File: src/rtl/mdu_pkg.sv
// Shared types and op-decode helpers for the iterative multiply/divide unit.
package mdu_pkg;

  typedef enum logic [2:0] {
    OP_MUL    = 3'd0,
    OP_MULH   = 3'd1,
    OP_MULHSU = 3'd2,
    OP_MULHU  = 3'd3,
    OP_DIV    = 3'd4,
    OP_DIVU   = 3'd5,
    OP_REM    = 3'd6,
    OP_REMU   = 3'd7
  } mdu_op_t;

  typedef enum logic [1:0] {
    IDLE = 2'd0,
    BUSY = 2'd1,
    DONE = 2'd2
  } state_t;

  function automatic logic is_div(input mdu_op_t op);
    return op[2];
  endfunction

  function automatic logic is_rem(input mdu_op_t op);
    return op[2] & op[1];
  endfunction

  function automatic logic is_signed_a(input mdu_op_t op);
    return (op == OP_MULH) || (op == OP_MULHSU) || (op == OP_DIV) || (op == OP_REM);
  endfunction

  function automatic logic is_signed_b(input mdu_op_t op);
    return (op == OP_MULH) || (op == OP_DIV) || (op == OP_REM);
  endfunction

  function automatic logic is_high(input mdu_op_t op);
    return (op == OP_MULH) || (op == OP_MULHSU) || (op == OP_MULHU);
  endfunction

endpackage

File: src/rtl/mdu_if.sv
// Request/response bundle between the EX stage (master) and the multiply/divide unit (slave).
interface mdu_if #(
  parameter int XLEN = 32
);
  import mdu_pkg::*;

  logic            in_valid;
  logic            in_ready;
  mdu_op_t         op;
  logic [XLEN-1:0] a;
  logic [XLEN-1:0] b;
  logic            kill;
  logic            out_valid;
  logic            out_ready;
  logic [XLEN-1:0] y;
  logic            zero;

  modport master (
    output in_valid, op, a, b, kill, out_ready,
    input  in_ready, out_valid, y, zero
  );

  modport slave (
    input  in_valid, op, a, b, kill, out_ready,
    output in_ready, out_valid, y, zero
  );

endinterface

File: src/rtl/mdu_iterative.sv
// Radix-2 iterative RV32M multiply/divide unit: shift-add multiply and restoring divide
// sharing one 2*XLEN+1 accumulator, one iteration per clock.
module mdu_iterative
  import mdu_pkg::*;
#(
  parameter  int XLEN  = 32,
  localparam int CNT_W = $clog2(XLEN + 1)
) (
  input  logic  clk,
  input  logic  rst_n,
  mdu_if.slave  bus
);

  localparam int AW = 2 * XLEN + 1;
  localparam logic [XLEN-1:0]  MIN_INT  = {1'b1, {(XLEN-1){1'b0}}};
  localparam logic [CNT_W-1:0] CNT_LOAD = CNT_W'(XLEN);

  state_t            state_q, state_d;
  logic [CNT_W-1:0]  cnt_q;
  logic [AW-1:0]     acc_q, acc_step;
  logic [XLEN-1:0]   opnd_q;
  mdu_op_t           op_q;
  logic              neg_q, neg_rem_q;
  logic [XLEN-1:0]   y_q;
  logic              zero_q;

  logic              accept, last;
  logic              a_neg, b_neg, b_zero, ovf, special;
  logic [XLEN-1:0]   a_mag, b_mag, y_spec, y_fin;
  logic [XLEN:0]     sum;
  logic [XLEN+1:0]   diff;
  logic [2*XLEN-1:0] prod;

  // ---------------- request decode ----------------
  assign a_neg   = is_signed_a(bus.op) & bus.a[XLEN-1];
  assign b_neg   = is_signed_b(bus.op) & bus.b[XLEN-1];
  assign a_mag   = a_neg ? -bus.a : bus.a;
  assign b_mag   = b_neg ? -bus.b : bus.b;
  assign b_zero  = (bus.b == '0);
  assign ovf     = is_signed_a(bus.op) & (bus.a == MIN_INT) & (bus.b == '1);
  assign special = is_div(bus.op) & (b_zero | ovf);

  // Special divides finish without iterating: exact RISC-V results.
  always_comb begin
    // NOTE: every always_comb output gets a default first so no latch is inferred.
    y_spec = '0;
    if (b_zero) y_spec = is_rem(bus.op) ? bus.a : '1;
    else        y_spec = is_rem(bus.op) ? '0    : MIN_INT;
  end

  // ---------------- FSM ----------------
  always_comb begin
    state_d = state_q;
    accept  = 1'b0;
    last    = 1'b0;
    unique case (state_q)
      IDLE: begin
        if (bus.in_valid && !bus.kill) begin
          accept  = 1'b1;
          state_d = special ? DONE : BUSY;
        end
      end
      BUSY: begin
        last = (cnt_q == CNT_W'(1));
        if (bus.kill)  state_d = IDLE;
        else if (last) state_d = DONE;
      end
      DONE: begin
        if (bus.kill || bus.out_ready) state_d = IDLE;
      end
      default: state_d = IDLE;
    endcase
  end

  // ---------------- one iteration ----------------
  // Multiply: acc = {product_hi, multiplier}; add multiplicand on the LSB, shift right.
  // Divide:   acc = {remainder, quotient};   shift left, trial-subtract the divisor.
  always_comb begin
    sum      = acc_q[AW-1:XLEN] + (acc_q[0] ? {1'b0, opnd_q} : '0);
    diff     = {1'b0, acc_q[AW-2:XLEN-1]} - {2'b00, opnd_q};
    acc_step = {1'b0, sum, acc_q[XLEN-1:1]};
    if (is_div(op_q)) begin
      if (!diff[XLEN+1]) acc_step = {diff[XLEN:0], acc_q[XLEN-2:0], 1'b1};
      else               acc_step = {acc_q[AW-2:0], 1'b0};
    end
  end

  // Result of the final iteration, sign-corrected, registered on the BUSY -> DONE edge.
  always_comb begin
    prod  = acc_step[2*XLEN-1:0];
    y_fin = '0;
    if (is_div(op_q)) begin
      if (is_rem(op_q)) y_fin = neg_rem_q ? -acc_step[2*XLEN-1:XLEN] : acc_step[2*XLEN-1:XLEN];
      else              y_fin = neg_q     ? -acc_step[XLEN-1:0]      : acc_step[XLEN-1:0];
    end else begin
      if (neg_q) prod = -acc_step[2*XLEN-1:0];
      y_fin = is_high(op_q) ? prod[2*XLEN-1:XLEN] : prod[XLEN-1:0];
    end
  end

  // ---------------- control state ----------------
  always_ff @(posedge clk) begin
    if (!rst_n) begin
      state_q <= IDLE;
      cnt_q   <= '0;
      y_q     <= '0;
      zero_q  <= 1'b1;
    end else begin
      state_q <= state_d;
      if (accept) begin
        if (special) begin
          cnt_q  <= '0;
          y_q    <= y_spec;
          zero_q <= (y_spec == '0);
        end else begin
          cnt_q  <= CNT_LOAD;
        end
      end else if (state_q == BUSY) begin
        if (bus.kill) begin
          cnt_q <= '0;
        end else begin
          cnt_q <= cnt_q - CNT_W'(1);
          if (last) begin
            y_q    <= y_fin;
            zero_q <= (y_fin == '0);
          end
        end
      end
    end
  end

  // NOTE: datapath registers carry no reset; they are always loaded on accept before use.
  always_ff @(posedge clk) begin
    if (accept) begin
      acc_q     <= {{(XLEN+1){1'b0}}, (is_div(bus.op) ? a_mag : b_mag)};
      opnd_q    <= is_div(bus.op) ? b_mag : a_mag;
      op_q      <= bus.op;
      neg_q     <= a_neg ^ b_neg;
      neg_rem_q <= a_neg;
    end else if (state_q == BUSY) begin
      acc_q <= acc_step;
    end
  end

  assign bus.in_ready  = (state_q == IDLE);
  assign bus.out_valid = (state_q == DONE);
  assign bus.y         = y_q;
  assign bus.zero      = zero_q;

endmodule

File: src/flat_wrapper.sv
// flat-port wrapper written by rule: the top's interface ports become plain ports
module mdu_iterative_flat import mdu_pkg::*;
#(
  parameter  int XLEN  = 32,
  localparam int CNT_W = $clog2(XLEN + 1)
)
  (clk, rst_n, bus_in_valid, bus_op, bus_a, bus_b, bus_kill, bus_out_ready, bus_in_ready, bus_out_valid, bus_y, bus_zero);
  mdu_if #(.XLEN(XLEN)) bus_i ();
  input  logic clk;
  input  logic rst_n;
  input wire logic [$bits(bus_i.in_valid)-1:0] bus_in_valid;
  input wire logic [$bits(bus_i.op)-1:0] bus_op;
  input wire logic [$bits(bus_i.a)-1:0] bus_a;
  input wire logic [$bits(bus_i.b)-1:0] bus_b;
  input wire logic [$bits(bus_i.kill)-1:0] bus_kill;
  input wire logic [$bits(bus_i.out_ready)-1:0] bus_out_ready;
  output wire logic [$bits(bus_i.in_ready)-1:0] bus_in_ready;
  output wire logic [$bits(bus_i.out_valid)-1:0] bus_out_valid;
  output wire logic [$bits(bus_i.y)-1:0] bus_y;
  output wire logic [$bits(bus_i.zero)-1:0] bus_zero;
  assign bus_i.in_valid = bus_in_valid;
  assign bus_i.op = bus_op;
  assign bus_i.a = bus_a;
  assign bus_i.b = bus_b;
  assign bus_i.kill = bus_kill;
  assign bus_i.out_ready = bus_out_ready;
  assign bus_in_ready = bus_i.in_ready;
  assign bus_out_valid = bus_i.out_valid;
  assign bus_y = bus_i.y;
  assign bus_zero = bus_i.zero;
  mdu_iterative #(.XLEN(XLEN)) u_core (.clk(clk), .rst_n(rst_n), .bus(bus_i));
endmodule
File: config.mk
export PLATFORM = asap7
export DESIGN_NAME = mdu_iterative_flat
export DESIGN_NICKNAME = d
export VERILOG_FILES = /design/src/rtl/mdu_pkg.sv /design/src/rtl/mdu_if.sv /design/src/rtl/mdu_iterative.sv /design/src/flat_wrapper.sv
export SDC_FILE = /design/constraint.sdc
export NUM_CORES = 1
export LEC_CHECK = 0
export BUFFER_PORTS_ARGS = -buffer_cell BUFx3_ASAP7_75t_R
export CORE_MARGIN = 0.5
export CORE_UTILIZATION = 35
export CORNER = TC
export DETAILED_ROUTE_END_ITERATION = 10
export MAX_ROUTING_LAYER = M5
export PLACE_DENSITY = 0.53
export SLEW_MARGIN = 20
export SYNTH_ARGS = -nofsm -noshare
export SYNTH_HDL_FRONTEND = slang
export SYNTH_SLANG_ARGS = --single-unit
export TNS_END_PERCENT = 30
File: constraint.sdc
# times in ps, capacitances in fF
create_clock -name clk -period 1560 [get_ports clk]
set_clock_uncertainty 15 [all_clocks]
set_input_delay 234 -clock clk [delete_from_list [all_inputs] [get_ports clk]]
set_output_delay 234 -clock clk [all_outputs]
set_load 10 [all_outputs]
==> Word-level counts from Yosys, hierarchy flattened <==
Index checks and enable logic that the tools add are counted.
{ "op_classes": {"add_sub_neg": 8, "eq_ne": 17, "muxes": 41, "bitwise_logic": 9, "n_reduce_logical": 18} }
{ "ops": {"columns": ["op", "n"], "rows": [
  ["two-way mux 32 bit", 20],
  ["two-way mux 65 bit", 2],
  ["negation 32 bit", 4],
  ["zero test 32 bit", 3],
  ["== test 32 bit (second input constant)", 2],
  ["two-way mux 64 bit", 1],
  ["negation 64 bit", 1],
  ["subtractor 33 x 32 -> 34 bit", 1],
  ["adder 33 x 32 -> 33 bit", 1],
  ["two-way mux 6 bit", 4],
  ["two-way mux 2 bit", 5],
  ["== test 3 x 2 -> 1 bit (second input constant)", 3],
  ["logical OR 1 bit", 8],
  ["two-way mux 1 bit", 8],
  ["AND 1 bit", 7],
  ["== test 3 x 1 -> 1 bit (second input constant)", 2],
  ["== test 3 bit (second input constant)", 2],
  ["== test 6 x 1 -> 1 bit (second input constant)", 1],
  ["!= test 2 x 1 -> 1 bit (second input constant)", 3],
  ["one-hot mux 2 bit (3 select lines)", 1],
  ["subtractor 6 x 1 -> 6 bit (second input constant)", 1],
  ["AND reduction 4 bit", 1],
  ["nonzero test 2 bit", 2],
  ["!= test 3 x 2 -> 1 bit (second input constant)", 1],
  ["other kinds (9)", 9]
]} }
{ "totals": {"register_bits": 143, "in_bits": 72, "output_inout_bits": 35} }

==> Depth between registers and ports, before layout <==
Gate-level depths: netlist of the first run.
{ "logic_depth": {"word_depth": 12, "depth_mapped": 26, "mapped_depth_nobuf": 19} }

==> Least setup slack after synthesis of the first run <==
OpenSTA, ideal clock, no wires.
{ "synth_path": {"kind": "reg2reg", "from": "register u_core.acc_q[0]", "to": "register u_core.zero_q, in the netlist u_core.bus.zero", "setup_time_ps": 17.4, "arrival_ps": 892.9, "t_required_ps": 1527.6, "slack_ps": 634.7, "path_stages_with_launch": 27, "n_path_buf": 7, "synth_period_minus_slack_ps": 925.3, "path_cell_list": "DFFHQNx1 > BUFx3 > BUFx3 > BUFx2 > BUFx2 > BUFx2 > BUFx2 > OR2x2 > FAx1 > INVx1 > AO21x1 > AO221x1 > AO21x1 > AO21x1 > XNOR2x2 > NAND2x1 > AND3x1 > AND4x1 > BUFx2 > AND4x1 > AO21x1 > XNOR2x2 > AOI211x1 > AND5x1 > AND5x1 > AND5x1 > OA21x2"} }
{ "synth_via": {"elab_chain_cells": 12, "elab_cells_between_ends": 18, "cone_classes": "4 x add/sub; 13 x mux; 1 x reduce/logical"} }
{ "synth_rtl": {"columns": ["item", "line_no", "source"], "rows": [
  ["from (decl)", "mdu_iterative.sv:20", "logic [AW-1:0] acc_q, acc_step;"],
  ["from (signal assigned)", "mdu_iterative.sv:135", "acc_q <= {{(XLEN+1){1'b0}}, (is_div(bus.op) ? a_mag : b_mag)};"],
  ["from (signal assigned)", "mdu_iterative.sv:141", "acc_q <= acc_step;"],
  ["two-way mux 32 bit", "mdu_iterative.sv:79", "sum = acc_q[AW-1:XLEN] + (acc_q[0] ? {1'b0, opnd_q} : '0);"],
  ["adder 33 x 32 -> 33 bit", "mdu_iterative.sv:79", null],
  ["two-way mux 65 bit (*)", "mdu_iterative.sv:82", "if (is_div(op_q)) begin"],
  ["negation 64 bit (tied with other cells)", "mdu_iterative.sv:96", "if (neg_q) prod = -acc_step[2*XLEN-1:0];"],
  ["two-way mux 64 bit (tied with other cells)", "mdu_iterative.sv:96", null],
  ["two-way mux 32 bit, on equally long branches", "mdu_iterative.sv:97, mdu_iterative.sv:93", null],
  ["two-way mux 32 bit (*)", "mdu_iterative.sv:92", "if (is_div(op_q)) begin"],
  ["zero test 32 bit (*)", "mdu_iterative.sv:125", "zero_q <= (y_fin == '0);"],
  ["two-way mux 1 bit (*)", "mdu_iterative.sv:123", "if (last) begin"],
  ["two-way mux 1 bit (*)", "mdu_iterative.sv:119", "if (bus.kill) begin"],
  ["two-way mux 1 bit (*)", "mdu_iterative.sv:118", "end else if (state_q == BUSY) begin"],
  ["two-way mux 1 bit (*)", "mdu_iterative.sv:110", "if (accept) begin"],
  ["to (signal assigned)", "mdu_iterative.sv:114", "zero_q <= (y_spec == '0);"],
  ["to (signal assigned)", "mdu_iterative.sv:125", null],
  ["to (decl)", "mdu_iterative.sv:25", "logic zero_q;"]
]} }
Mark *: on every way between the ends. The rest lies on a longest branch, timed or not. The select of a mux whose other input is x is not followed.
A chain may end at the register's enable or synchronous reset.

==> Worst setup path in the final report of the first run <==
{ "layout_path": {"from": "input bus_b[0]", "to": "register u_core.y_q[27], in the netlist u_core.bus.y[27]"} }
{ "layout_via": {"elab_chain_cells": 6, "elab_cells_between_ends": 10, "cone_classes": "2 x eq/ne; 3 x mux; 3 x bitwise; 2 x reduce/logical"} }
{ "layout_rtl": {"columns": ["item", "line_no", "source"], "rows": [
  ["from (decl)", "flat_wrapper.sv:14", "input wire logic [$bits(bus_i.b)-1:0] bus_b;"],
  ["== test 32 bit", "mdu_iterative.sv:40", "assign ovf = is_signed_a(bus.op) & (bus.a == MIN_INT) & (bus.b == '1);"],
  ["AND 1 bit", "mdu_iterative.sv:40", null],
  ["bitwise OR 1 bit", "mdu_iterative.sv:41", "assign special = is_div(bus.op) & (b_zero | ovf);"],
  ["AND 1 bit", "mdu_iterative.sv:41", null],
  ["!= test 2 bit (no line)", null, null],
  ["AND reduction 4 bit (no line)", null, null],
  ["to (signal assigned)", "mdu_iterative.sv:113", "y_q <= y_spec;"],
  ["to (signal assigned)", "mdu_iterative.sv:124", "y_q <= y_fin;"],
  ["to (decl)", "mdu_iterative.sv:24", "logic [XLEN-1:0] y_q;"]
]} }
Several ways; a longest one is shown, not always the timed one. The select of a mux whose other input is x is not followed.

==> results.yml, run 1 <==
synthesis:
  yosysSeqAreaShare_pct: 13.5
  synth_area_leaders: "DFFHQNx1, XNOR2x2, AND2x2"
  yosysMostFrequentCell: "AND2x2"
  yosysWarnings: 1
  syn_area_per_cell_um2: 0.115
  synthTopCellsByCount: "AND2x2, AO21x1, XNOR2x2"
  async_flop_share_pct: 0
  synth_compound_area_share_pct: 32.9
  ys_ff_latch: 143
  yosys.area_share.xor_xnor_pct: 13.1
  synth_cell_types: 43
  synth_top_area_share_pct: 13.5
  synth-simple-area-share_pct: 31.9
  synth_comb_area_leader: "compound AO/OA/AOI/OAI gates"
  synthesis.area_um2: 310
  syn_nets: 2778
  syn_inst: 2704
  synth_area_leader_cell: "DFFHQNx1"
  synth_ff_type: "DFFHQNx1"
  synth_fa_ha_area_share_pct: 1.32
setup_path:
  crit_top_cell: "OR4x1"
  worst-setup-path-type: "in2reg"
  timing.rr.end: "u_core.bus.zero"
  slowest_stage: "NOR2x1"
  r2r_setup_slack_ps: 552
  start_kind: "input port"
  endpoint_kind: "flip-flop"
  crit_chain: "BUFx3 -> OR4x1 -> OR3x1 -> OR4x1 -> OR4x1 -> OR4x1 -> OR4x1 -> OR3x1 -> OR3x1 -> OR4x1 -> OR3x1 -> OR2x2 -> NOR2x1 -> AO21x1 -> AOI22x1 -> BUFx3 -> INVx2 -> AND3x1 -> OA21x2"
  cp.required_ps: 1614
  rr_worst_depth: 18
  crit_fanout: 43
  max_stage_delay_ps: 87
  critPathTopFamily: "simple AND/OR/NAND/NOR gates"
  timing.rr.start: "u_core.acc_q[56]"
  arrival_ps: 1100
  critPathBufInv: 3
power_and_ir_drop:
  p_switching_uw: 541
  p_leak_nw: 277
  clock_power_share_pct: 13.3
  p_int_uw: 598
  pwr-share-comb_pct: 68.9
  vdd_drop_max_mv: 0.921
  p_per_area_nw_per_um2: 3530
  seq_power_share_pct: 17.8
  power_mw: 1.14
  p_sw_share_pct: 47.5
global_route:
  grtUsageTotal_pct: 16.8
  grt_max_degree: 116
  overflow: 0
  grt_pass1_wl_um: 14700
  grt_pass1_vias: 23042
drt:
  drc: 0
  antenna_left: 0
  drt_iter0_drc: 727
  via_count: 27129
  wl_um: 10400
  wl_m3_um: 5160
  route.m4.wl_um: 961
  routed_via_density: 9.28
  drt_pass1_iterations: 4
  wl_m2_um: 4120
  wl_per_cell_um: 3.57
final_layout:
  fillerInstances: 4349
  n_antenna_cell: 0
  syn_to_final_growth_pct: 4.16
  drive_above_1_share_pct: 40.3
  final_net_count: 2708
sta:
  rsz0062_at_grt: "false"
  slew_headroom_pct: 18.1
  hold_viol_final: 0
  setup-tns-final_ps: 0
  max_freq_mhz: 956
  min_period_ps: 1046
  finalCritPeriodShare_pct: 67.1
  worst_slew_pin_slew_ps: 262
  finalSetupViolCount: 0
  slew_violations: 0
clock_tree:
  tritoncts: "built"
  cts_buffers: 17
  clk_path_buf_depth: 2
  htreeDepth: 4
  clkTransAtPathRegs_ps: 14
  cts.sinks: 143
  clk_latency_ps: 92
  holdBufCountCts: 0
  clock-root-buffer: "BUFx8"
  cts_setup_buffers: 0
  post_cts_resized: 0
placement:
  dp_hpwl_um: 8100
  place_congestion: 0.693
  io_buffers: 106
worst_hold_path:
  whs_path_depth: 1
  worstHoldStart: "u_core.acc_q[64]"
  hold_end: "u_core.acc_q[64]"
  min_path_type: "reg2reg"
die:
  die_height_um: 30.8
  initial_utilization_pct: 35.1
  core_um2: 882
  row_count: 110
  fp.dieW_um: 30.8
  ios: 107
  die-area_um2: 946
run_status:
  status: "finished, final reports clean"
flow_run:
  maxCapViolCount: 0
-- power groups by stage --
stage / Combinational (mW) / Clock, mW / Sequential (mW)
after global placement: 0.768 / 0 / 0.205
final: 0.785 / 0.152 / 0.203
after floorplan: 0.716 / 0 / 0.162
after CTS: 0.774 / 0.153 / 0.202
after detailed placement: 0.771 / 0 / 0.205
after global routing: 0.808 / 0.157 / 0.205
-- final cells by class --
class	instances	area, um2	share of cell area, %
clock buffers	20	6.15	1.91
clock inverters	11	2.80	0.867
inverters	147	6.52	2.02
multi-input cells	2199	246	76.1
flip-flops and latches	143	41.8	12.9
well taps	276	8.05	2.49
repair buffers	126	11.9	3.69
-- logic make-up after synthesis --
family	after synthesis
AND/OR/NAND/NOR	1061
AO/OA/AOI/OAI	854
buffers and inverters	362
XOR/XNOR	254
flip-flops	143
adder cells (fa/ha/maj)	30
-- placed cells by master, fill, tap and decap left out, types with 9 or more instances in the layout --
master      n
OR4x1      69
BUFx3     122
AOI211x1   23
NAND2x1   162
AO22x1     24
AO32x1     63
INVx1     141
BUFx16f    16
AOI21x1    78
OAI21x1    45
OR5x1      21
OA211x2   135
XOR2x2     49
OR3x1     115
AND4x1     66
AOI221x1   18
AO21x1    232
AO211x2     9
AND5x1     30
DFFHQNx1  140
OR2x2      79
NOR2x1    121
OAI22x1    11
OA31x2     20
XNOR2x2   205
AND2x2    238
NOR3x1     19
OA21x2    104
AO31x2     14
AOI22x1    12
AND3x1    126
MAJx2      28
AO221x1    47
NAND3x1    15
-- per-layer routing --
layer / vias to the layer above / part of all wire (%) / track usage (%)
M1: 9743 / - / -
M2: 15440 / 39 / 30.8
M7: - / 0 / -
M5: 0 / 1.9 / 1.90
M3: 1771 / 49 / 26.6
M4: 175 / 9.2 / 3.39
M6: 0 / 0 / -
-- metrics by stage --
step	instances	setup WS [ps]	instance area [um2]	hold slack (ps)	util [%]
2_1_floorplan	2704	635	310	37.6	-
3_3_place_gp	2889	450	313	39.2	35.5
3_5_place_dp	2889	441	313	39.8	35.5
4_1_cts	2920	537	322	39.8	36.5
5_1_grt	2922	496	323	40.6	36.6
6_report	2922	514	323	39.9	36.6
-- state kept, by name, indices dropped and copies added, names as in the netlist --
signal and count:
u_core.acc_q 65, u_core.bus.y 32, u_core.opnd_q 32, u_core.cnt_q 6, u_core.op_q 3, u_core.state_q 2
u_core.bus.zero 1, u_core.neg_q 1, u_core.neg_rem_q 1
-- how the worst max path moves through the flow --
stage                               start                to  slack, ps  cells past startpoint
after detailed placement         bus_b[0]  u_core.bus.y[27]        441                     19
after global placement           bus_b[0]  u_core.bus.y[27]        450                     19
after global routing             bus_b[0]  u_core.bus.y[27]        496                     19
after floorplan           u_core.acc_q[0]   u_core.bus.zero        635                     26
final                            bus_b[0]  u_core.bus.y[27]        514                     19
after CTS                        bus_b[0]  u_core.bus.y[27]        537                     19
No activity file was read; power rests on OpenSTA's default activity.
==> run 2: changes to the inputs <==
clock period = 1091 ps   (was 1560 ps; I/O delays follow)
==> results.yml, run 2 (synthesis results as in run 1) <==
placement:
  place_congestion: 0.710
  io_buffers: 106
  dp_hpwl_um: 8280
  place_area_um2: 314
setup_path:
  max_stage_delay_ps: 110
  endpoint_kind: "flip-flop"
  rr_worst_depth: 18
  crit_top_cell: "AND5x1"
  crit_fanout: 31
  timing.rr.start: "u_core.opnd_q[8]"
  r2r_setup_slack_ps: 196
  start_kind: "flip-flop"
  slowest_stage: "DFFHQNx1"
  worst-setup-path-type: "reg2reg"
  critPathBufInv: 1
  arrival_ps: 967
  critPathTopFamily: "simple AND/OR/NAND/NOR gates"
  crit_chain: "XNOR2x2 -> AND2x2 -> AND3x1 -> OR3x1 -> AO21x2 -> AOI211x1 -> BUFx3 -> OR4x1 -> AND4x1 -> AND3x1 -> AND4x1 -> AO21x1 -> XNOR2x2 -> AOI211x1 -> AND5x1 -> AND5x1 -> AND5x1 -> OA21x2"
  cp.required_ps: 1162
  timing.rr.end: "u_core.bus.zero"
drt:
  routed_via_density: 9.37
  wl_um: 10500
  drt_iter0_drc: 675
  drc: 0
  wl_per_cell_um: 3.60
  drt_pass1_iterations: 7
  antenna_left: 0
  via_count: 27416
power_and_ir_drop:
  p_per_area_nw_per_um2: 5070
  p_leak_nw: 277
  power_mw: 1.63
  vdd_drop_max_mv: 1.61
clock_tree:
  cts_buffers: 17
  clkTransAtPathRegs_ps: 16
  clock-root-buffer: "BUFx8"
  htreeDepth: 4
  post_cts_resized: 0
  holdBufCountCts: 0
  clk_path_buf_depth: 2
  cts.sinks: 143
  cts_setup_buffers: 0
  tritoncts: "built"
  clk_latency_ps: 109
die:
  fp.dieW_um: 30.8
  core_um2: 882
  initial_utilization_pct: 35.1
  die_height_um: 30.8
  row_count: 110
  die-area_um2: 946
  ios: 107
worst_hold_path:
  min_path_type: "reg2reg"
  whs_path_depth: 1
  hold_end: "u_core.acc_q[64]"
  worstHoldStart: "u_core.acc_q[64]"
sta:
  slew_violations: 0
  setup-tns-final_ps: 0
  slew_headroom_pct: 23.2
  finalCritPeriodShare_pct: 82.1
  worst_slew_pin_slew_ps: 246
  finalSetupViolCount: 0
  hold_viol_final: 0
  min_period_ps: 895
  rsz0062_at_grt: "false"
  max_freq_mhz: 1120
final_layout:
  final_common_cell: "AND2x2"
  largest_register: "u_core.acc_q"
  largest_reg_flops: 65
  final_net_count: 2711
  syn_to_final_growth_pct: 4.00
  drive_above_1_share_pct: 40.4
  fin_area_um2: 322
  utilization_pct: 36.5
  final_cell_mix: "AND2x2, AO21x1, XNOR2x2, NAND2x1, INVx1"
  n_antenna_cell: 0
global_route:
  grtUsageTotal_pct: 17.0
  grt_pass1_wl_um: 14800
  overflow: 0
  grt_max_degree: 113
  grt_pass1_vias: 23389
run_status:
  status: "finished, final reports clean"
flow_run:
  maxCapViolCount: 0
==> run 2: per-stage QoR <==
step | cells | setup WS (ps) | hold slack [ps]
after floorplan | 2704 | 166 | 37.6
after global placement | 2894 | 204 | 39.2
after detailed placement | 2894 | 197 | 39.4
after CTS | 2926 | 206 | 39.4
after global routing | 2926 | 181 | 40.1
final | 2926 | 196 | 39.2
==> run 2: worst reg2reg max path: stages (launching register included) <==
cell and delay, ps:
DFFHQNx1 110, XNOR2x2 56, AND2x2 26, AND3x1 23
OR3x1 40, AO21x2 37, AOI211x1 22, BUFx3 52
OR4x1 62, AND4x1 59, AND3x1 74, AND4x1 70
AO21x1 30, XNOR2x2 36, AOI211x1 20, AND5x1 46
AND5x1 43, AND5x1 41, OA21x2 23
==> run 2: worst max path at each step <==
| stage | start | to | cells after the start | slack [ps] |
|---|---|---|---|---|
| 2_1_floorplan | u_core.acc_q[0] | u_core.bus.zero | 26 | 166 |
| 3_3_place_gp | bus_b[0] | u_core.bus.zero | 19 | 204 |
| 3_5_place_dp | bus_b[0] | u_core.bus.y[19] | 18 | 197 |
| 4_1_cts | u_core.acc_q[56] | u_core.bus.zero | 18 | 206 |
| 5_1_grt | u_core.acc_q[56] | u_core.bus.zero | 18 | 181 |
| 6_report | u_core.opnd_q[8] | u_core.bus.zero | 18 | 196 |
==> run 2: power breakdown <==
group / internal (mW) / leakage (nW) / total, mW / switching [mW]
Combinational: 0.518 / 233 / 1.12 / 0.598
Clock: 0.133 / 11.9 / 0.224 / 0.0908
Sequential: 0.205 / 32.4 / 0.294 / 0.0889
Total: 0.856 / 277 / 1.63 / 0.778
==> run 2: layout make-up <==
class / instances / area [um2]
clock buffer: 19 / 6.18
inverter: 147 / 6.52
clock inverter: 13 / 2.60
timing repair buffer: 129 / 11.6
tap: 276 / 8.05
sequential: 143 / 41.8
fill: 4420 / 560
multi-input combinational: 2199 / 246
==> run 2: layer usage <==
metal / routed length [um] / vias up / GRT usage, %
M7: 0 / - / -
M6: 0 / 0 / -
M5: 290 / 0 / 2.45
M4: 1030 / 212 / 2.87
M3: 5130 / 1954 / 26.7
M2: 4070 / 15500 / 31.2
M1: - / 9750 / -
==> run 3: changes to the inputs <==
PLACE_DENSITY = 0.54   (was 0.53)
clock period = 760 ps   (was 1091 ps; I/O delays follow)
==> results.yml, run 3 (synthesis results as in run 1) <==
run_status:
  status: "complete, but fails checks"
  violations: "setup timing"
drt:
  drt_iter0_drc: 701
  routed_via_density: 8.96
  wl_m3_um: 5310
  via_count: 28364
  drc: 0
  wl_um: 10700
  wl_per_cell_um: 3.39
  antenna_left: 0
  route.m4.wl_um: 1080
  drt_pass1_iterations: 4
  wl_m2_um: 4070
sta:
  slew_violations: 0
  slew_headroom_pct: 18.8
  finalSetupViolCount: 1
  finalCritPeriodShare_pct: 100
  fin_ws_ps: -0.211
  worst_slew_pin_slew_ps: 260
  min_period_ps: 760
  max_freq_mhz: 1320
  rsz0062_at_grt: "true"
  hold_viol_final: 0
  fin_hold_ws_ps: 39.4
global_route:
  grtUsageTotal_pct: 17.3
  grt_pass1_vias: 24047
  overflow: 0
  grt_max_degree: 114
  grt_pass1_wl_um: 15100
power_and_ir_drop:
  p_per_area_nw_per_um2: 7390
  p_leak_nw: 314
  p_switching_mw: 1.17
  clock_power_share_pct: 11.9
  pwr-share-comb_pct: 74.6
  power_mw: 2.55
  seq_power_share_pct: 13.6
  p_int_mw: 1.38
  vdd_drop_max_mv: 2.70
  p_sw_share_pct: 45.7
final_layout:
  utilization_pct: 39.2
  fin_cells: 3164
  drive_above_1_share_pct: 46.1
  fin_area_um2: 346
  n_antenna_cell: 0
  largest_register: "u_core.acc_q"
  final_cell_mix: "BUFx3, AND2x2, AO21x1, XNOR2x2, NAND2x1"
  largest_reg_flops: 65
  final_net_count: 2949
  syn_to_final_growth_pct: 11.5
  fillerInstances: 4451
  final_common_cell: "BUFx3"
placement:
  place_area_um2: 334
  dp_cells: 3114
  dp_hpwl_um: 8660
  place_congestion: 0.723
  io_buffers: 106
clock_tree:
  clk_latency_ps: 89
  clkTransAtPathRegs_ps: 16
  clock-root-buffer: "BUFx8"
  tritoncts: "built"
  cts.sinks: 143
  holdBufCountCts: 0
  htreeDepth: 4
  clk_path_buf_depth: 2
  cts_buffers: 17
die:
  fp.dieW_um: 30.8
  row_count: 110
  core_um2: 882
  die-area_um2: 946
  ios: 107
  die_height_um: 30.8
  initial_utilization_pct: 35.1
setup_path:
  timing.rr.end: "u_core.bus.zero"
  timing.rr.start: "u_core.acc_q[0]"
  endpoint_kind: "flip-flop"
  rr_worst_depth: 19
  worst-setup-path-type: "reg2reg"
  arrival_ps: 817
  cp.required_ps: 817
  r2r_setup_slack_ps: -0.2
  crit_fanout: 10
  start_kind: "flip-flop"
worst_hold_path:
  whs_path_depth: 1
  worstHoldStart: "u_core.acc_q[4]"
  min_path_type: "reg2reg"
  hold_end: "u_core.acc_q[4]"
flow_run:
  maxCapViolCount: 0
## run 3: changes by cell type in the layout (fill, tap and decap cells not counted), sizes merged
cell  change
BUF     +238
## run 3: through the flow
step / setup TNS, ps / setup slack (ps)
after floorplan: -109 / -59.6
after global placement: -6.34 / -6.34
after detailed placement: -65.7 / -6.26
after CTS: 0 / 1.60
after global routing: -13.0 / -10.1
final: -0.211 / -0.211
## run 3: worst max-delay path: stages (launching register included)
cell      delay [ps]
DFFHQNx3          76
BUFx12f           27
BUFx3             20
INVx2             28
NAND2x1           14
AO22x1            38
OA211x2           46
OR4x1             54
NAND2x1           31
XNOR2x2           31
AOI221x1          23
OR3x1             38
OR5x1             57
OA211x2           44
AOI211x1          22
OA211x2           30
AND5x1            39
AND5x1            45
AND5x1            38
OA21x2            22
## run 3: final cells by class
cell class	instances	area, um2	share of cell area [%]
Inverter	147	6.53	1.89
Timing Repair Buffer	367	34.2	9.89
Clock buffer	19	5.82	1.68
Multi-Input combinational cell	2199	247	71.4
Clock inverter	13	2.52	0.730
Sequential cell	143	41.8	12.1
Tap cell	276	8.05	2.33
## run 3: per-layer routing
layer / up-vias / part of all wire (%) / GRT usage, %
M7: - / 0 / -
M6: 0 / 0 / -
M5: 0 / 2.4 / 2.37
M4: 180 / 10 / 3.70
M3: 2000 / 50 / 27.6
M2: 15958 / 38 / 30.7
M1: 10226 / - / -
## run 3: repair_timing
| item | 4_1_cts | 5_1_grt |
|---|---|---|
| hold endpoints to repair | 0 | 0 |
| endpoints found under the setup margin | 0 | 6 |
| gates resized for setup | 0 | 24 |
| setup buffers | 0 | 18 |
## run 3: worst max-delay path by stage
stage / slack, ps / startpoint / to / cells past startpoint
floorplan: -60 / u_core.acc_q[0] / u_core.bus.zero / 26
global placement: -6 / u_core.acc_q[0] / u_core.bus.zero / 19
detailed placement: -6 / bus_b[3] / u_core.bus.y[16] / 18
CTS: 2 / u_core.acc_q[0] / u_core.bus.zero / 18
global route: -10 / u_core.acc_q[0] / u_core.bus.zero / 20
finish: -0.2 / u_core.acc_q[0] / u_core.bus.zero / 19
## run 3: power groups by stage
stage                     combinational, mW  sequential, mW  clock, mW
after floorplan                        1.48           0.332          0
final                                  1.90           0.347      0.302
after global routing                   1.96           0.349      0.312
after global placement                 1.84           0.353          0
after detailed placement               1.85           0.353          0
after CTS                              1.85           0.347      0.303
